==> src/rtl/agc_att_ctrl.sv <==
// rtl/agc_att_ctrl.sv - closed-loop AGC attenuator code controller
//
// Steps a digital step attenuator code so the measured peak magnitude stays
// inside [LO_THRESH, HI_THRESH]. After each code change, SETTLE_PER measurement
// strobes are discarded while the analog front end settles. When agc_en is low
// the loop is bypassed and manual_att drives att_code.
//
// Optional feature macro: AGC_FAST_ATTACK_EN
//   Defined     : peaks >= OVL_THRESH step by 4*STEP and raise ovl.
//   Not defined : every increase uses STEP, ovl is tied 0.
//
// Ports:
//   clk         in   system clock
//   rst         in   asynchronous reset, active-low
//   max_in      in   peak magnitude of last completed period (unsigned)
//   max_stb     in   one-cycle strobe, max_in is new this cycle
//   agc_en      in   1 = closed loop, 0 = manual
//   manual_att  in   code driven while agc_en = 0
//   att_code    out  registered attenuator code
//   att_valid   out  one-cycle pulse whenever att_code changes value
//   too_high    out  last evaluated peak > HI_THRESH
//   too_low     out  last evaluated peak < LO_THRESH
//   at_limit    out  att_code is 0 or ATT_MAX
//   ovl         out  last evaluated peak >= OVL_THRESH (fast attack only)

module agc_att_ctrl #(
  parameter int IN_W       = 16,
  parameter int ATT_W      = 6,
  parameter int ATT_MAX    = 63,
  parameter int ATT_INIT   = 0,
  parameter int HI_THRESH  = 24000,
  parameter int LO_THRESH  = 12000,
  parameter int STEP       = 1,
  parameter int SETTLE_PER = 2,
  parameter int OVL_THRESH = 32000
) (
  input  logic             clk,
  input  logic             rst,
  input  logic [IN_W-1:0]  max_in,
  input  logic             max_stb,
  input  logic             agc_en,
  input  logic [ATT_W-1:0] manual_att,
  output logic [ATT_W-1:0] att_code,
  output logic             att_valid,
  output logic             too_high,
  output logic             too_low,
  output logic             at_limit,
  output logic             ovl
);

  localparam int AW1   = ATT_W + 1;
  localparam int CNT_W = $clog2(SETTLE_PER + 1);

  localparam logic [IN_W-1:0]  HI_T      = IN_W'(HI_THRESH);
  localparam logic [IN_W-1:0]  LO_T      = IN_W'(LO_THRESH);
  localparam logic [AW1-1:0]   ATT_MAX_W = AW1'(ATT_MAX);
  localparam logic [AW1-1:0]   STEP1_W   = AW1'(STEP);
  localparam logic [CNT_W-1:0] SETTLE_N  = CNT_W'(SETTLE_PER);

`ifdef AGC_FAST_ATTACK_EN
  localparam logic [IN_W-1:0]  OVL_T   = IN_W'(OVL_THRESH);
  localparam logic [AW1-1:0]   STEP4_W = AW1'(4 * STEP);
`else
  logic unused_ovl_thresh;
  assign unused_ovl_thresh = (OVL_THRESH != 0);
`endif

  typedef enum logic [1:0] {
    IDLE   = 2'd0,
    TRACK  = 2'd1,
    EVAL   = 2'd2,
    SETTLE = 2'd3
  } state_t;

  state_t            state_q, state_d;
  logic [ATT_W-1:0]  att_q, att_d;
  logic              valid_q, valid_d;
  logic              high_q, high_d;
  logic              low_q, low_d;
  logic              ovl_q, ovl_d;
  logic [CNT_W-1:0]  cnt_q, cnt_d;
  logic [IN_W-1:0]   lat_q, lat_d;

  // Decision datapath, evaluated from the latched peak
  logic              gt, lt, fast;
  logic [AW1-1:0]    att_w, step_w, inc_w, inc_sat, dec_sat, new_w;

  always_comb begin
    gt  = lat_q > HI_T;
    lt  = lat_q < LO_T;
`ifdef AGC_FAST_ATTACK_EN
    fast = lat_q >= OVL_T;
`else
    fast = 1'b0;
`endif
    att_w  = {1'b0, att_q};
`ifdef AGC_FAST_ATTACK_EN
    step_w = fast ? STEP4_W : STEP1_W;
`else
    step_w = STEP1_W;
`endif
    // One extra bit of headroom so the sum cannot wrap before the clamp
    inc_w   = att_w + step_w;
    inc_sat = (inc_w > ATT_MAX_W) ? ATT_MAX_W : inc_w;
    dec_sat = (att_w < STEP1_W) ? '0 : (att_w - STEP1_W);
    if (gt) begin
      new_w = inc_sat;
    end else if (lt) begin
      new_w = dec_sat;
    end else begin
      new_w = att_w;
    end
  end

  always_comb begin
    state_d = state_q;
    att_d   = att_q;
    valid_d = 1'b0;
    high_d  = high_q;
    low_d   = low_q;
    ovl_d   = ovl_q;
    cnt_d   = cnt_q;
    lat_d   = lat_q;

    if (!agc_en) begin
      // Manual mode wins from any state; pending decisions are dropped
      state_d = IDLE;
      att_d   = manual_att;
      valid_d = (manual_att != att_q);
      high_d  = 1'b0;
      low_d   = 1'b0;
      ovl_d   = 1'b0;
      cnt_d   = '0;
    end else begin
      case (state_q)
        IDLE: begin
          // Loop resumes from whatever code manual mode left behind
          state_d = TRACK;
        end
        TRACK: begin
          if (max_stb) begin
            lat_d   = max_in;
            state_d = EVAL;
          end
        end
        EVAL: begin
          high_d = gt;
          low_d  = lt;
          ovl_d  = fast;
          if (new_w != att_w) begin
            att_d   = new_w[ATT_W-1:0];
            valid_d = 1'b1;
            cnt_d   = '0;
            state_d = SETTLE;
          end else begin
            state_d = TRACK;
          end
        end
        SETTLE: begin
          if (max_stb) begin
            cnt_d = cnt_q + 1'b1;
            if (cnt_d == SETTLE_N) begin
              state_d = TRACK;
            end
          end
        end
        default: state_d = IDLE;
      endcase
    end
  end

  always_ff @(posedge clk or negedge rst) begin
    if (!rst) begin
      state_q <= IDLE;
      att_q   <= ATT_W'(ATT_INIT);
      valid_q <= 1'b0;
      high_q  <= 1'b0;
      low_q   <= 1'b0;
      ovl_q   <= 1'b0;
      cnt_q   <= '0;
      lat_q   <= '0;
    end else begin
      state_q <= state_d;
      att_q   <= att_d;
      valid_q <= valid_d;
      high_q  <= high_d;
      low_q   <= low_d;
      ovl_q   <= ovl_d;
      cnt_q   <= cnt_d;
      lat_q   <= lat_d;
    end
  end

  assign att_code  = att_q;
  assign att_valid = valid_q;
  assign too_high  = high_q;
  assign too_low   = low_q;
  assign ovl       = ovl_q;
  assign at_limit  = (att_q == '0) || (att_q == ATT_W'(ATT_MAX));

endmodule

==> config.mk <==
export PLATFORM = ihp-sg13g2
export DESIGN_NAME = agc_att_ctrl
export DESIGN_NICKNAME = d
export VERILOG_FILES = /design/src/rtl/agc_att_ctrl.sv
export SDC_FILE = /design/constraint.sdc
export NUM_CORES = 1
export LEC_CHECK = 0
export BUFFER_PORTS_ARGS = -buffer_cell sg13g2_buf_2
export CORE_MARGIN = 24
export CORE_UTILIZATION = 30
export DETAILED_ROUTE_END_ITERATION = 10
export PLACE_DENSITY_LB_ADDON = 0.2
export SKIP_LAST_GASP = 1
export SLEW_MARGIN = 20
export SYNTH_ARGS = -nofsm -noshare
export SYNTH_HDL_FRONTEND = slang
export SYNTH_SLANG_ARGS = --single-unit
==> constraint.sdc <==
create_clock -name clk -period 1.3 [get_ports clk]
set_input_delay 0.26 -clock clk [delete_from_list [all_inputs] [get_ports clk]]
set_output_delay 0.26 -clock clk [all_outputs]
set_load 0.005 [all_outputs]
==> flow_metrics.py, run 1 <==
metrics = {
    "placement": {
        "gpl.final_weighted_congestion": 0.498,
        "detailed_place_hpwl_um": 5100,
        "placed_cells_incl_taps": 229,
        "io_buffers": 35,
    },
    "timing": {
        "setup_tns_ns": 0,
        "grt_setup_unrepaired": "true",
        "finalClockSkew_ns": 0.00713,
        "worst_hold_slack_ns": 0.195,
        "min_period_ns": 1.24,
        "finalHoldViolations": 0,
        "period_share_pct": 95.5,
        "timing_worst_slew_pin_value_ns": 0.250,
        "drv_fanout": 0,
        "max-slew-margin-rel_pct": 90.0,
        "final-setup-viol-count": 0,
        "final-max-slew-violation-count": 0,
        "clock.fmax_mhz": 806,
    },
    "cells_and_area": {
        "n_antenna_cell": 0,
        "final_instance_count_without_filler_cells": 246,
        "fill_cells": 659,
        "drive_gt1_share_pct": 21.5,
        "area_delta_synth_final_pct": 18.8,
        "design.final.nets": 271,
        "finish.utilization_pct": 36.9,
    },
    "worst_hold_path": {
        "min_from": "max_in[8]",
        "hold_depth": 3,
        "hold_path.class": "input port to flip-flop",
    },
    "synthesis": {
        "yosys_register_bits": 29,
        "netlist-cell-type-count": 29,
        "yosysSeqAreaShare_pct": 45.9,
        "syn_area_um2": 3090,
        "yosysWarningCount": 1,
        "syn_area_per_cell_um2": 17.4,
        "synth_top_flop_cell": "sg13g2_dfrbpq_1",
        "post_synthesis_net_count": 204,
        "synthesis.instances": 178,
    },
    "setup_path": {
        "endpoint_kind": "output port",
        "critPathMaxStageDelay_ns": 0.22,
        "cp_data_required_time_ns": 1.04,
        "critical-path-slowest-cell": "sg13g2_dfrbpq_1",
        "number_of_cell_instances_on_the_worst_register_to_register_path": 8,
        "crit_path_end": "at_limit",
        "timing.critical_path.fanout_max": 4,
        "crit_family": "simple AND/OR/NAND/NOR gates",
        "cp_data_arrival_time_ns": 0.98,
        "crit_path_cell_trace": "and3_1 > nand4_1 > buf_1 > nand2b_1 > buf_2",
        "critical_path.reg2reg.endpoint": "cnt_q[0]",
        "timing_worst_setup_path_type": "flip-flop to output port",
        "critical_path.n_buffers_inverters": 2,
        "setup.worst_path.start": "att_code[2]",
        "launching_element_type_of_the_critical_path": "flip-flop",
        "timing.rr.start": "att_code[2]",
        "stages_on_the_worst_setup_path": 5,
        "regToRegSetupSlack_ns": 0.09,
    },
    "clock_network": {
        "clk_root_buffer_cell": "sg13g2_buf_4",
        "cts_tree": "built",
        "deepest_clock_path_buffer_count": 2,
        "htree_num_levels": 3,
        "numCtsBuffers": 9,
        "clock_latency_ns": 0.23,
        "hold_buffers": 0,
        "clock-sinks": 29,
        "clk_pin_slew_worst_paths_ns": 0.04,
    },
    "floorplan": {
        "initial_utilization_pct": 31.1,
        "num_tap_cells": 0,
        "die_area_um2": 22400,
        "die_width_um": 150,
        "fp-row-count": 26,
        "ios": 37,
        "die_h_um": 150,
        "core_um2": 9950,
    },
    "power": {
        "cellLeakagePower_nw": 405,
        "max-vdd-ir-drop_mv": 4.29,
        "power.density_nw_per_um2": 668,
    },
    "route": {
        "drt_wl_total_um": 6510,
        "wirelength_metal2_um": 3230,
        "first_pass_iters": 4,
        "routed-via-count": 1456,
        "wire_per_inst_um": 26.5,
        "metal4_wire_length_um": 106,
        "drc_errors": 0,
        "metal3_length_um": 3180,
        "drt_iter0_markers": 65,
        "vias_per_cell": 5.92,
        "final_antenna_net_count": 0,
    },
    "grt": {
        "first_pass_grt_wire_length_um": 9810,
        "grt-ovfl-total": 0,
        "grt_start_max_net_pins": 9,
        "number_of_antenna_violations_at_the_first_check_in_global_routing": 0,
        "gr-usage-all-layers_pct": 4.11,
        "grt_pass1_vias": 1575,
    },
    "flow_run": {
        "drv.max_cap_violation_count": 0,
    },
    "run_status": {
        "status": "complete, no violations",
    },
}
[per-stage QoR]
stage                     total power, mW  area [um^2]  setup WS [ns]
final                                2.46         3670         0.0587
after global routing                 2.58         3670        -0.0397
after CTS                            2.46         3610         0.0107
after detailed placement             1.96         3460         0.0917
after global placement               1.97         3460         0.0863
after floorplan                      1.82         3090         0.0973
[cells by family after synthesis]
family / synth area share (%)
simple gates: 19.3
compound gates: 13.0
flops: 45.9
buf+inv: 6.80
mux: 10.6
xor+xnor: 4.22
other cells: 0.235
[repair_timing]
action                                  4_1_cts  5_1_grt
pin swaps                                     2        6
endpoints found under the setup margin        1        6
resized for setup                             0        7
setup buffers                                 0        5
[final cells by class]
cell class | count | area, um^2 | area share, %
clock buffers | 9 | 131 | 3.56
clock inverters | 3 | 16.3 | 0.444
inverters | 6 | 32.7 | 0.889
multi-input cells | 129 | 1480 | 40.3
flip-flops and latches | 29 | 1420 | 38.8
tie cells | 1 | 7.26 | 0.198
repair buffers | 69 | 582 | 15.9
[layer usage]
metal	global-route usage, %	up-vias	share of wire (%)
Metal3	7.50	18	49
Metal5	0	-	0
Metal1	-	795	-
Metal2	9.07	643	50
Metal4	0	0	1.6
[where the power goes]
| part | switching [mW] | internal (mW) |
|---|---|---|
| clock | 0.232 | 0.259 |
| combinational | 0.238 | 0.248 |
| sequential | 0.0763 | 1.40 |
[sequential cells by signal, summed over array words and instances (netlist names)]
| name | count |
|---|---|
| lat_q | 16 |
| too_low | 1 |
| att_code | 6 |
| cnt_q | 2 |
| too_high | 1 |
| state_q | 2 |
| att_valid | 1 |
[synthesized netlist by cell type (3+ instances only)]
library cell	number	area, um^2
sg13g2_a21o_1	5	63.5
sg13g2_nor3_1	4	36.3
sg13g2_nand3_1	11	99.8
sg13g2_or2_1	3	27.2
sg13g2_nand2b_1	5	45.4
sg13g2_nand2_1	11	79.8
sg13g2_or4_1	3	43.5
sg13g2_a221oi_1	3	43.5
sg13g2_mux2_1	18	327
sg13g2_inv_1	6	32.7
sg13g2_nor4_1	4	43.5
sg13g2_a22oi_1	7	75.9
sg13g2_nand4_1	4	43.5
sg13g2_nor2_1	4	29.0
sg13g2_buf_8	4	94.3
sg13g2_buf_1	5	36.3
sg13g2_a21oi_1	14	127
sg13g2_and3_1	3	38.1
sg13g2_dfrbpq_1	29	1420
sg13g2_xor2_1	7	102
sg13g2_and2_1	6	54.4
sg13g2_o21ai_1	10	90.7
[tightest hold or removal path, delay by kind of cell]
| kind | cells | cell delay (ns) |
|---|---|---|
| buffers and inverters | 1 | 0.06 |
| and+or+nand+nor | 1 | 0.03 |
| AOI/OAI and AO/OA | 1 | 0.04 |
[worst min path at each step]
stage                     slack (ns)        to
after floorplan                 0.29  too_high
after global placement          0.31  lat_q[3]
after detailed placement        0.31   too_low
after CTS                       0.19  lat_q[8]
after global routing            0.19  lat_q[8]
final                           0.19  lat_q[8]
[layout by cell type (no fill, tap or decap), drive strengths merged]
master	netlist	routed
xnor2	2	2
o21ai	10	10
a21oi	14	14
xor2	7	7
a221oi	3	3
tielo	1	1
and2	6	6
inv	6	9
nor3	4	4
nand4	4	4
a21o	5	5
nand2b	5	5
or4	3	3
nand3b	2	2
nor2	4	4
or2	3	3
nand3	11	11
dfrbpq	29	29
nand2	11	11
a22oi	7	7
mux2	18	18
and3	3	3
buf	13	78
nor4	4	4
nor2b	3	3
Power figures use the tool's default switching activity.
==> run 2: changes to the inputs <==
Settings changed: CORE_UTILIZATION 30 to 25.
Clock period 1.3 ns to 1.2 ns, I/O delays scaled along.
==> run 2 against run 1 <==
  * Count of clock-buffer cells in the layout unchanged
  * Cell count is 5.3% higher
  * First-iteration DRC count is 3.1% lower
  * Worst setup slack lost 0.095 ns
  * Routed wire length is 5.8% higher
  * Global-route usage decreased by 0.36 points
  * Sequential power increased by 8%
  * Critical endpoint is now att_code[2]
  * Final area up 4.2%
  * Clock power up 9.1%
  * The run now ends with negative setup slack unresolved
  * Register-to-register slack got worse by 0.13 ns
  * Sequential share of layout area decreased by 1.3 points
==> flow_metrics.py, run 2 (synthesis gave the netlist of run 1 again) <==
metrics = {
    "run_status": {
        "status": "finished with violations",
        "failed_checks": "negative setup slack",
    },
    "placement": {
        "io_buffers": 35,
        "place_area_um2": 3490,
        "gpl.final_weighted_congestion": 0.484,
        "detailed_place_hpwl_um": 5360,
    },
    "clock_network": {
        "deepest_clock_path_buffer_count": 2,
        "clk_root_buffer_cell": "sg13g2_buf_4",
        "hold_buffers": 0,
        "htree_num_levels": 3,
        "cts_tree": "built",
        "clk_pin_slew_worst_paths_ns": 0.04,
        "clock-sinks": 29,
        "numCtsBuffers": 9,
        "clock_latency_ns": 0.22,
    },
    "timing": {
        "worst_hold_slack_ns": 0.196,
        "final-setup-viol-count": 2,
        "timing.final.ws_setup_ns": -0.0359,
        "drv_fanout": 0,
        "final-max-slew-violation-count": 0,
        "period_share_pct": 103,
        "finalClockSkew_ns": 0.00426,
        "min_period_ns": 1.24,
        "max-slew-margin-rel_pct": 90.2,
        "clock.fmax_mhz": 809,
        "finalHoldViolations": 0,
        "grt_setup_unrepaired": "true",
        "timing_worst_slew_pin_value_ns": 0.245,
    },
    "cells_and_area": {
        "largest_reg_flops": 16,
        "layout.cells.most_common": "sg13g2_buf_2",
        "design.final.nets": 284,
        "area_delta_synth_final_pct": 23.8,
        "n_antenna_cell": 0,
        "leading_cell_types_in_the_layout_fill_and_taps_excluded": "44 x sg13g2_buf_2, 36 x sg13g2_buf_1, 22 x sg13g2_dfrbpq_1, 18 x sg13g2_mux2_1",
        "post-route-cell-area_um2": 3830,
        "drive_gt1_share_pct": 29.3,
        "top_register": "lat_q",
    },
    "floorplan": {
        "fp-row-count": 28,
        "die_area_um2": 25400,
        "ios": 37,
        "core_um2": 11700,
        "die_width_um": 159,
        "initial_utilization_pct": 26.4,
        "num_tap_cells": 0,
        "die_h_um": 159,
    },
    "setup_path": {
        "crit_family": "compound AO/OA/AOI/OAI gates",
        "endpoint_kind": "flip-flop",
        "timing.critical_path.fanout_max": 8,
        "critical-path-slowest-cell": "sg13g2_a21o_2",
        "critPathMaxStageDelay_ns": 0.23,
        "cp_data_arrival_time_ns": 1.33,
        "critical_path.n_buffers_inverters": 0,
        "crit_path_cell_trace": "nand4_1 > a22oi_1 > nand3_1 > a21o_2 > a21o_1 > o21ai_1",
        "setup.worst_path.start": "lat_q[14]",
        "timing.rr.start": "lat_q[14]",
        "cp_data_required_time_ns": 1.29,
        "launching_element_type_of_the_critical_path": "flip-flop",
        "timing_worst_setup_path_type": "flip-flop to flip-flop",
    },
    "grt": {
        "grt_pass1_vias": 1650,
        "gr-usage-all-layers_pct": 3.75,
        "grt-ovfl-total": 0,
        "first_pass_grt_wire_length_um": 10600,
        "grt_start_max_net_pins": 9,
        "number_of_antenna_violations_at_the_first_check_in_global_routing": 0,
    },
    "flow_run": {
        "drv.max_cap_violation_count": 0,
    },
    "route": {
        "drc_errors": 0,
        "drt_iter0_markers": 63,
        "first_pass_iters": 4,
        "wire_per_inst_um": 26.6,
        "routed-via-count": 1502,
        "vias_per_cell": 5.80,
        "drt_wl_total_um": 6890,
        "final_antenna_net_count": 0,
    },
    "power": {
        "max-vdd-ir-drop_mv": 3.87,
        "cellLeakagePower_nw": 507,
        "power_after_layout_mw": 2.74,
        "power.density_nw_per_um2": 717,
    },
    "worst_hold_path": {
        "min_from": "max_stb",
        "hold_path.class": "input port to flip-flop",
    },
}
-- run 2: cell count changes in the layout (fill, tap and decap cells not counted), moves of 2 or more --
cell	delta
sg13g2_buf_1	+4
sg13g2_dfrbpq_2	+5
sg13g2_nand2_1	-3
sg13g2_nand2_2	+3
sg13g2_dfrbpq_1	-5
sg13g2_nor2_2	+2
sg13g2_buf_4	+2
sg13g2_buf_2	+8
sg13g2_a21oi_1	-3
sg13g2_a21oi_2	+3
sg13g2_nor2_1	-2
-- run 2: what timing repair did --
item / 4_1_cts / 5_1_grt
pin swaps: 6 / 19
setup buffers: 3 / 11
endpoints found under the hold margin: 0 / 0
endpoints found under the setup margin: 8 / 12
resized for setup: 6 / 20
-- run 2: worst register-to-register path, stage by stage, from the launching register on --
cell and delay, ns:
sg13g2_dfrbpq_2 0.20, sg13g2_nand4_1 0.14, sg13g2_a22oi_1 0.18, sg13g2_nand3_1 0.12, sg13g2_a21o_2 0.23, sg13g2_a21o_1 0.14
sg13g2_o21ai_1 0.09
-- run 2: cell type report --
| type | count | area (um^2) |
|---|---|---|
| clock inverter | 3 | 16.3 |
| clock buffer | 9 | 131 |
| multi-input combinational | 129 | 1520 |
| tie | 1 | 7.26 |
| timing repair buffer | 82 | 689 |
| sequential | 29 | 1430 |
| inverter | 6 | 32.7 |
| fill | 803 | 7910 |
-- run 2: per-stage QoR --
stage	util [%]	cells	TNS (ns)	setup slack [ns]
floorplan	-	178	0	0.0227
global placement	29.7	233	-0.0604	-0.0208
detailed placement	29.7	233	-0.0942	-0.0370
CTS	31.4	248	-0.0510	-0.0510
global route	32.6	259	-0.782	-0.117
finish	32.6	259	-0.0560	-0.0359
-- run 2: path summary, 6_finish.rpt --
path                               endpoint  slack [ns]  depth (start not counted)
min in group asynchronous          lat_q[4]        0.24                          1
worst min-delay path             state_q[0]        0.20                          2
worst max-delay path            att_code[2]       -0.04                          6
worst min register to register      too_low        0.32                          2
worst max register to register  att_code[2]       -0.04                          6
max in group asynchronous       att_code[5]        0.64                          2
-- run 2: layer usage --
layer	vias to the layer above	track usage, %	wire [um]
Metal1	819	-	-
Metal2	673	9.43	3890
Metal3	10	5.95	2960
Metal4	0	0	32
Metal5	-	0	0
-- run 2: where the power goes --
part / switching, mW / internal [mW]
clock network: 0.255 / 0.281
registers: 0.0785 / 1.53
logic: 0.290 / 0.314
==> run 3: changes to the inputs <==
Settings changed: CORE_UTILIZATION 25 to 55, HOLD_SLACK_MARGIN set to 0.1.
Clock period 1.2 ns to 1.3 ns, I/O delays scaled along.
==> run 3 against run 2 <==
  * The run now ends clean
  * Worst hold slack better by 0.0039 ns
  * Clock skew up 0.0018 ns
  * Utilization is 33 points higher
  * Critical path type is now flip-flop to output port
  * Clock power decreased by 11%
  * Non-clock buffer count is 28 lower
  * Cell count down 11%
  * Largest power group unchanged
  * Count of clock-buffer cells in the layout did not move
  * Routed wire length shrank 10%
  * Worst setup slack improved by 0.080 ns
==> flow_metrics.py, run 3 (synthesis gave the netlist of run 1 again) <==
metrics = {
    "run_status": {
        "status": "complete, no violations",
    },
    "setup_path": {
        "critPathMaxStageDelay_ns": 0.20,
        "regToRegSetupSlack_ns": 0.06,
        "crit_family": "simple AND/OR/NAND/NOR gates",
        "cp_data_arrival_time_ns": 1.00,
        "timing_worst_setup_path_type": "flip-flop to output port",
        "timing.critical_path.fanout_max": 4,
        "cp_data_required_time_ns": 1.04,
        "critical_path.n_buffers_inverters": 2,
        "endpoint_kind": "output port",
        "critical_path.reg2reg.endpoint": "att_code[2]",
        "worst_path_most_repeated_cell": "sg13g2_buf_2",
        "crit_path_cell_trace": "and3_1 > nand4_1 > buf_2 > nand2b_1 > buf_2",
        "timing.rr.start": "lat_q[12]",
        "launching_element_type_of_the_critical_path": "flip-flop",
        "critical-path-slowest-cell": "sg13g2_dfrbpq_2",
        "number_of_cell_instances_on_the_worst_register_to_register_path": 6,
    },
    "worst_hold_path": {
        "hold_path.class": "input port to flip-flop",
        "hold_depth": 3,
        "min_from": "max_in[8]",
        "hold_path_end": "lat_q[8]",
    },
    "grt": {
        "grt-ovfl-total": 0,
        "grt_start_max_net_pins": 9,
        "first_pass_grt_wire_length_um": 9420,
        "number_of_antenna_violations_at_the_first_check_in_global_routing": 0,
        "grt_pass1_vias": 1529,
        "gr-usage-all-layers_pct": 5.56,
    },
    "clock_network": {
        "hold_buffers": 0,
        "cts_tree": "built",
        "clock-sinks": 29,
        "numCtsBuffers": 9,
        "htree_num_levels": 3,
        "clk_pin_slew_worst_paths_ns": 0.04,
        "deepest_clock_path_buffer_count": 2,
        "clk_root_buffer_cell": "sg13g2_buf_4",
        "clock_latency_ns": 0.22,
    },
    "power": {
        "p_sw_uw": 530,
        "combPwrFrac_pct": 19.1,
        "max-vdd-ir-drop_mv": 6.01,
        "power.density_nw_per_um2": 685,
        "clock_power_share_pct": 19.7,
        "cellLeakagePower_nw": 134,
        "sequentialPowerShare_pct": 61.1,
        "power.internal_mw": 1.89,
        "switching_share_pct": 21.9,
        "power_after_layout_mw": 2.42,
    },
    "cells_and_area": {
        "leading_cell_types_in_the_layout_fill_and_taps_excluded": "38 x sg13g2_buf_2, 26 x sg13g2_dfrbpq_1, 18 x sg13g2_mux2_1, 16 x sg13g2_buf_1, 13 x sg13g2_a21oi_1",
        "final_instance_count_without_filler_cells": 231,
        "post-route-cell-area_um2": 3540,
        "design.final.nets": 256,
        "n_antenna_cell": 0,
        "fill_cells": 280,
        "area_delta_synth_final_pct": 14.3,
        "largest_reg_flops": 16,
        "top_register": "lat_q",
        "layout.cells.most_common": "sg13g2_buf_2",
        "drive_gt1_share_pct": 22.9,
    },
    "timing": {
        "drv_fanout": 0,
        "finalClockSkew_ns": 0.00608,
        "clock.fmax_mhz": 797,
        "max-slew-margin-rel_pct": 90.8,
        "final-max-slew-violation-count": 0,
        "final-setup-viol-count": 0,
        "timing.final.ws_setup_ns": 0.0445,
        "finalHoldViolations": 0,
        "period_share_pct": 96.6,
        "min_period_ns": 1.26,
        "grt_setup_unrepaired": "true",
        "timing_worst_slew_pin_value_ns": 0.231,
    },
    "floorplan": {
        "die_area_um2": 15100,
        "initial_utilization_pct": 57.5,
        "die_width_um": 123,
        "fp-row-count": 19,
        "ios": 37,
        "die_h_um": 123,
        "num_tap_cells": 0,
        "core_um2": 5380,
    },
    "placement": {
        "io_buffers": 35,
        "detailed_place_hpwl_um": 4820,
        "place_area_um2": 3370,
        "placed_cells_incl_taps": 218,
        "gpl.final_weighted_congestion": 0.497,
        "dpl_worst_slack_ns": 0.0812,
    },
    "route": {
        "routed-via-count": 1481,
        "final_antenna_net_count": 0,
        "vias_per_cell": 6.41,
        "drt_iter0_markers": 93,
        "drc_errors": 0,
        "first_pass_iters": 4,
        "drt_wl_total_um": 6180,
        "wire_per_inst_um": 26.8,
    },
    "flow_run": {
        "drv.max_cap_violation_count": 0,
    },
}
run 3: cell count changes in the layout (fill, tap and decap cells not counted), sizes merged:
cell,change
buf,-28
run 3: power groups by stage:
stage               clock network [mW]  logic [mW]  registers, mW
floorplan                            0       0.352           1.46
global placement                     0       0.440           1.48
detailed placement                   0       0.452           1.49
CTS                              0.491       0.456           1.48
global route                     0.529       0.513           1.50
finish                           0.478       0.463           1.48
run 3: tightest hold or removal path, delay by kind of cell:
| family | cells | cell delay, ns |
|---|---|---|
| and+or+nand+nor | 1 | 0.03 |
| AOI/OAI and AO/OA | 1 | 0.04 |
| buffers and inverters | 1 | 0.06 |
run 3: worst max path at each step:
stage,from,endpoint,slack [ns],cells after the start
global placement,lat_q[10],att_code[2],0.11,6
finish,att_code[1],at_limit,0.04,5
floorplan,att_code[1],cnt_q[0],0.1,9
detailed placement,lat_q[12],att_code[2],0.08,6
global route,lat_q[12],att_code[2],-0.04,6
CTS,att_code[0],at_limit,0.004,5
run 3: per-stage QoR:
step	setup TNS (ns)	util [%]	hold slack [ns]
after floorplan	0	-	0.285
after global placement	0	62.6	0.288
after detailed placement	0	62.6	0.291
after CTS	0	65.4	0.197
after global routing	-0.0852	65.8	0.200
final	0	65.8	0.200
run 3: routing by layer:
metal / up-vias / routed length [um] / global-route usage (%) / part of all wire [%]
Metal3: 49 / 2730 / 8.78 / 44
Metal5: - / 0 / 0 / 0
Metal1: 763 / - / - / -
Metal4: 0 / 245 / 0 / 4.0
Metal2: 669 / 3210 / 14.0 / 52
run 3: layout make-up:
class                   instances  area [um^2]  area share (%)
repair buffers                 54          461            13.0
inverters                       6         32.7           0.924
tie cells                       1         7.26           0.205
flip-flops and latches         29         1430            40.3
clock inverters                 3         16.3           0.462
multi-input cells             129         1460            41.4
clock buffers                   9          131            3.69
run 3: timing repair:
| action | 4_1_cts | 5_1_grt |
|---|---|---|
| hold endpoints to repair | 0 | 0 |
| setup buffers | 0 | 1 |
| gates resized for setup | 0 | 6 |
| endpoints found under the setup margin | 0 | 7 |
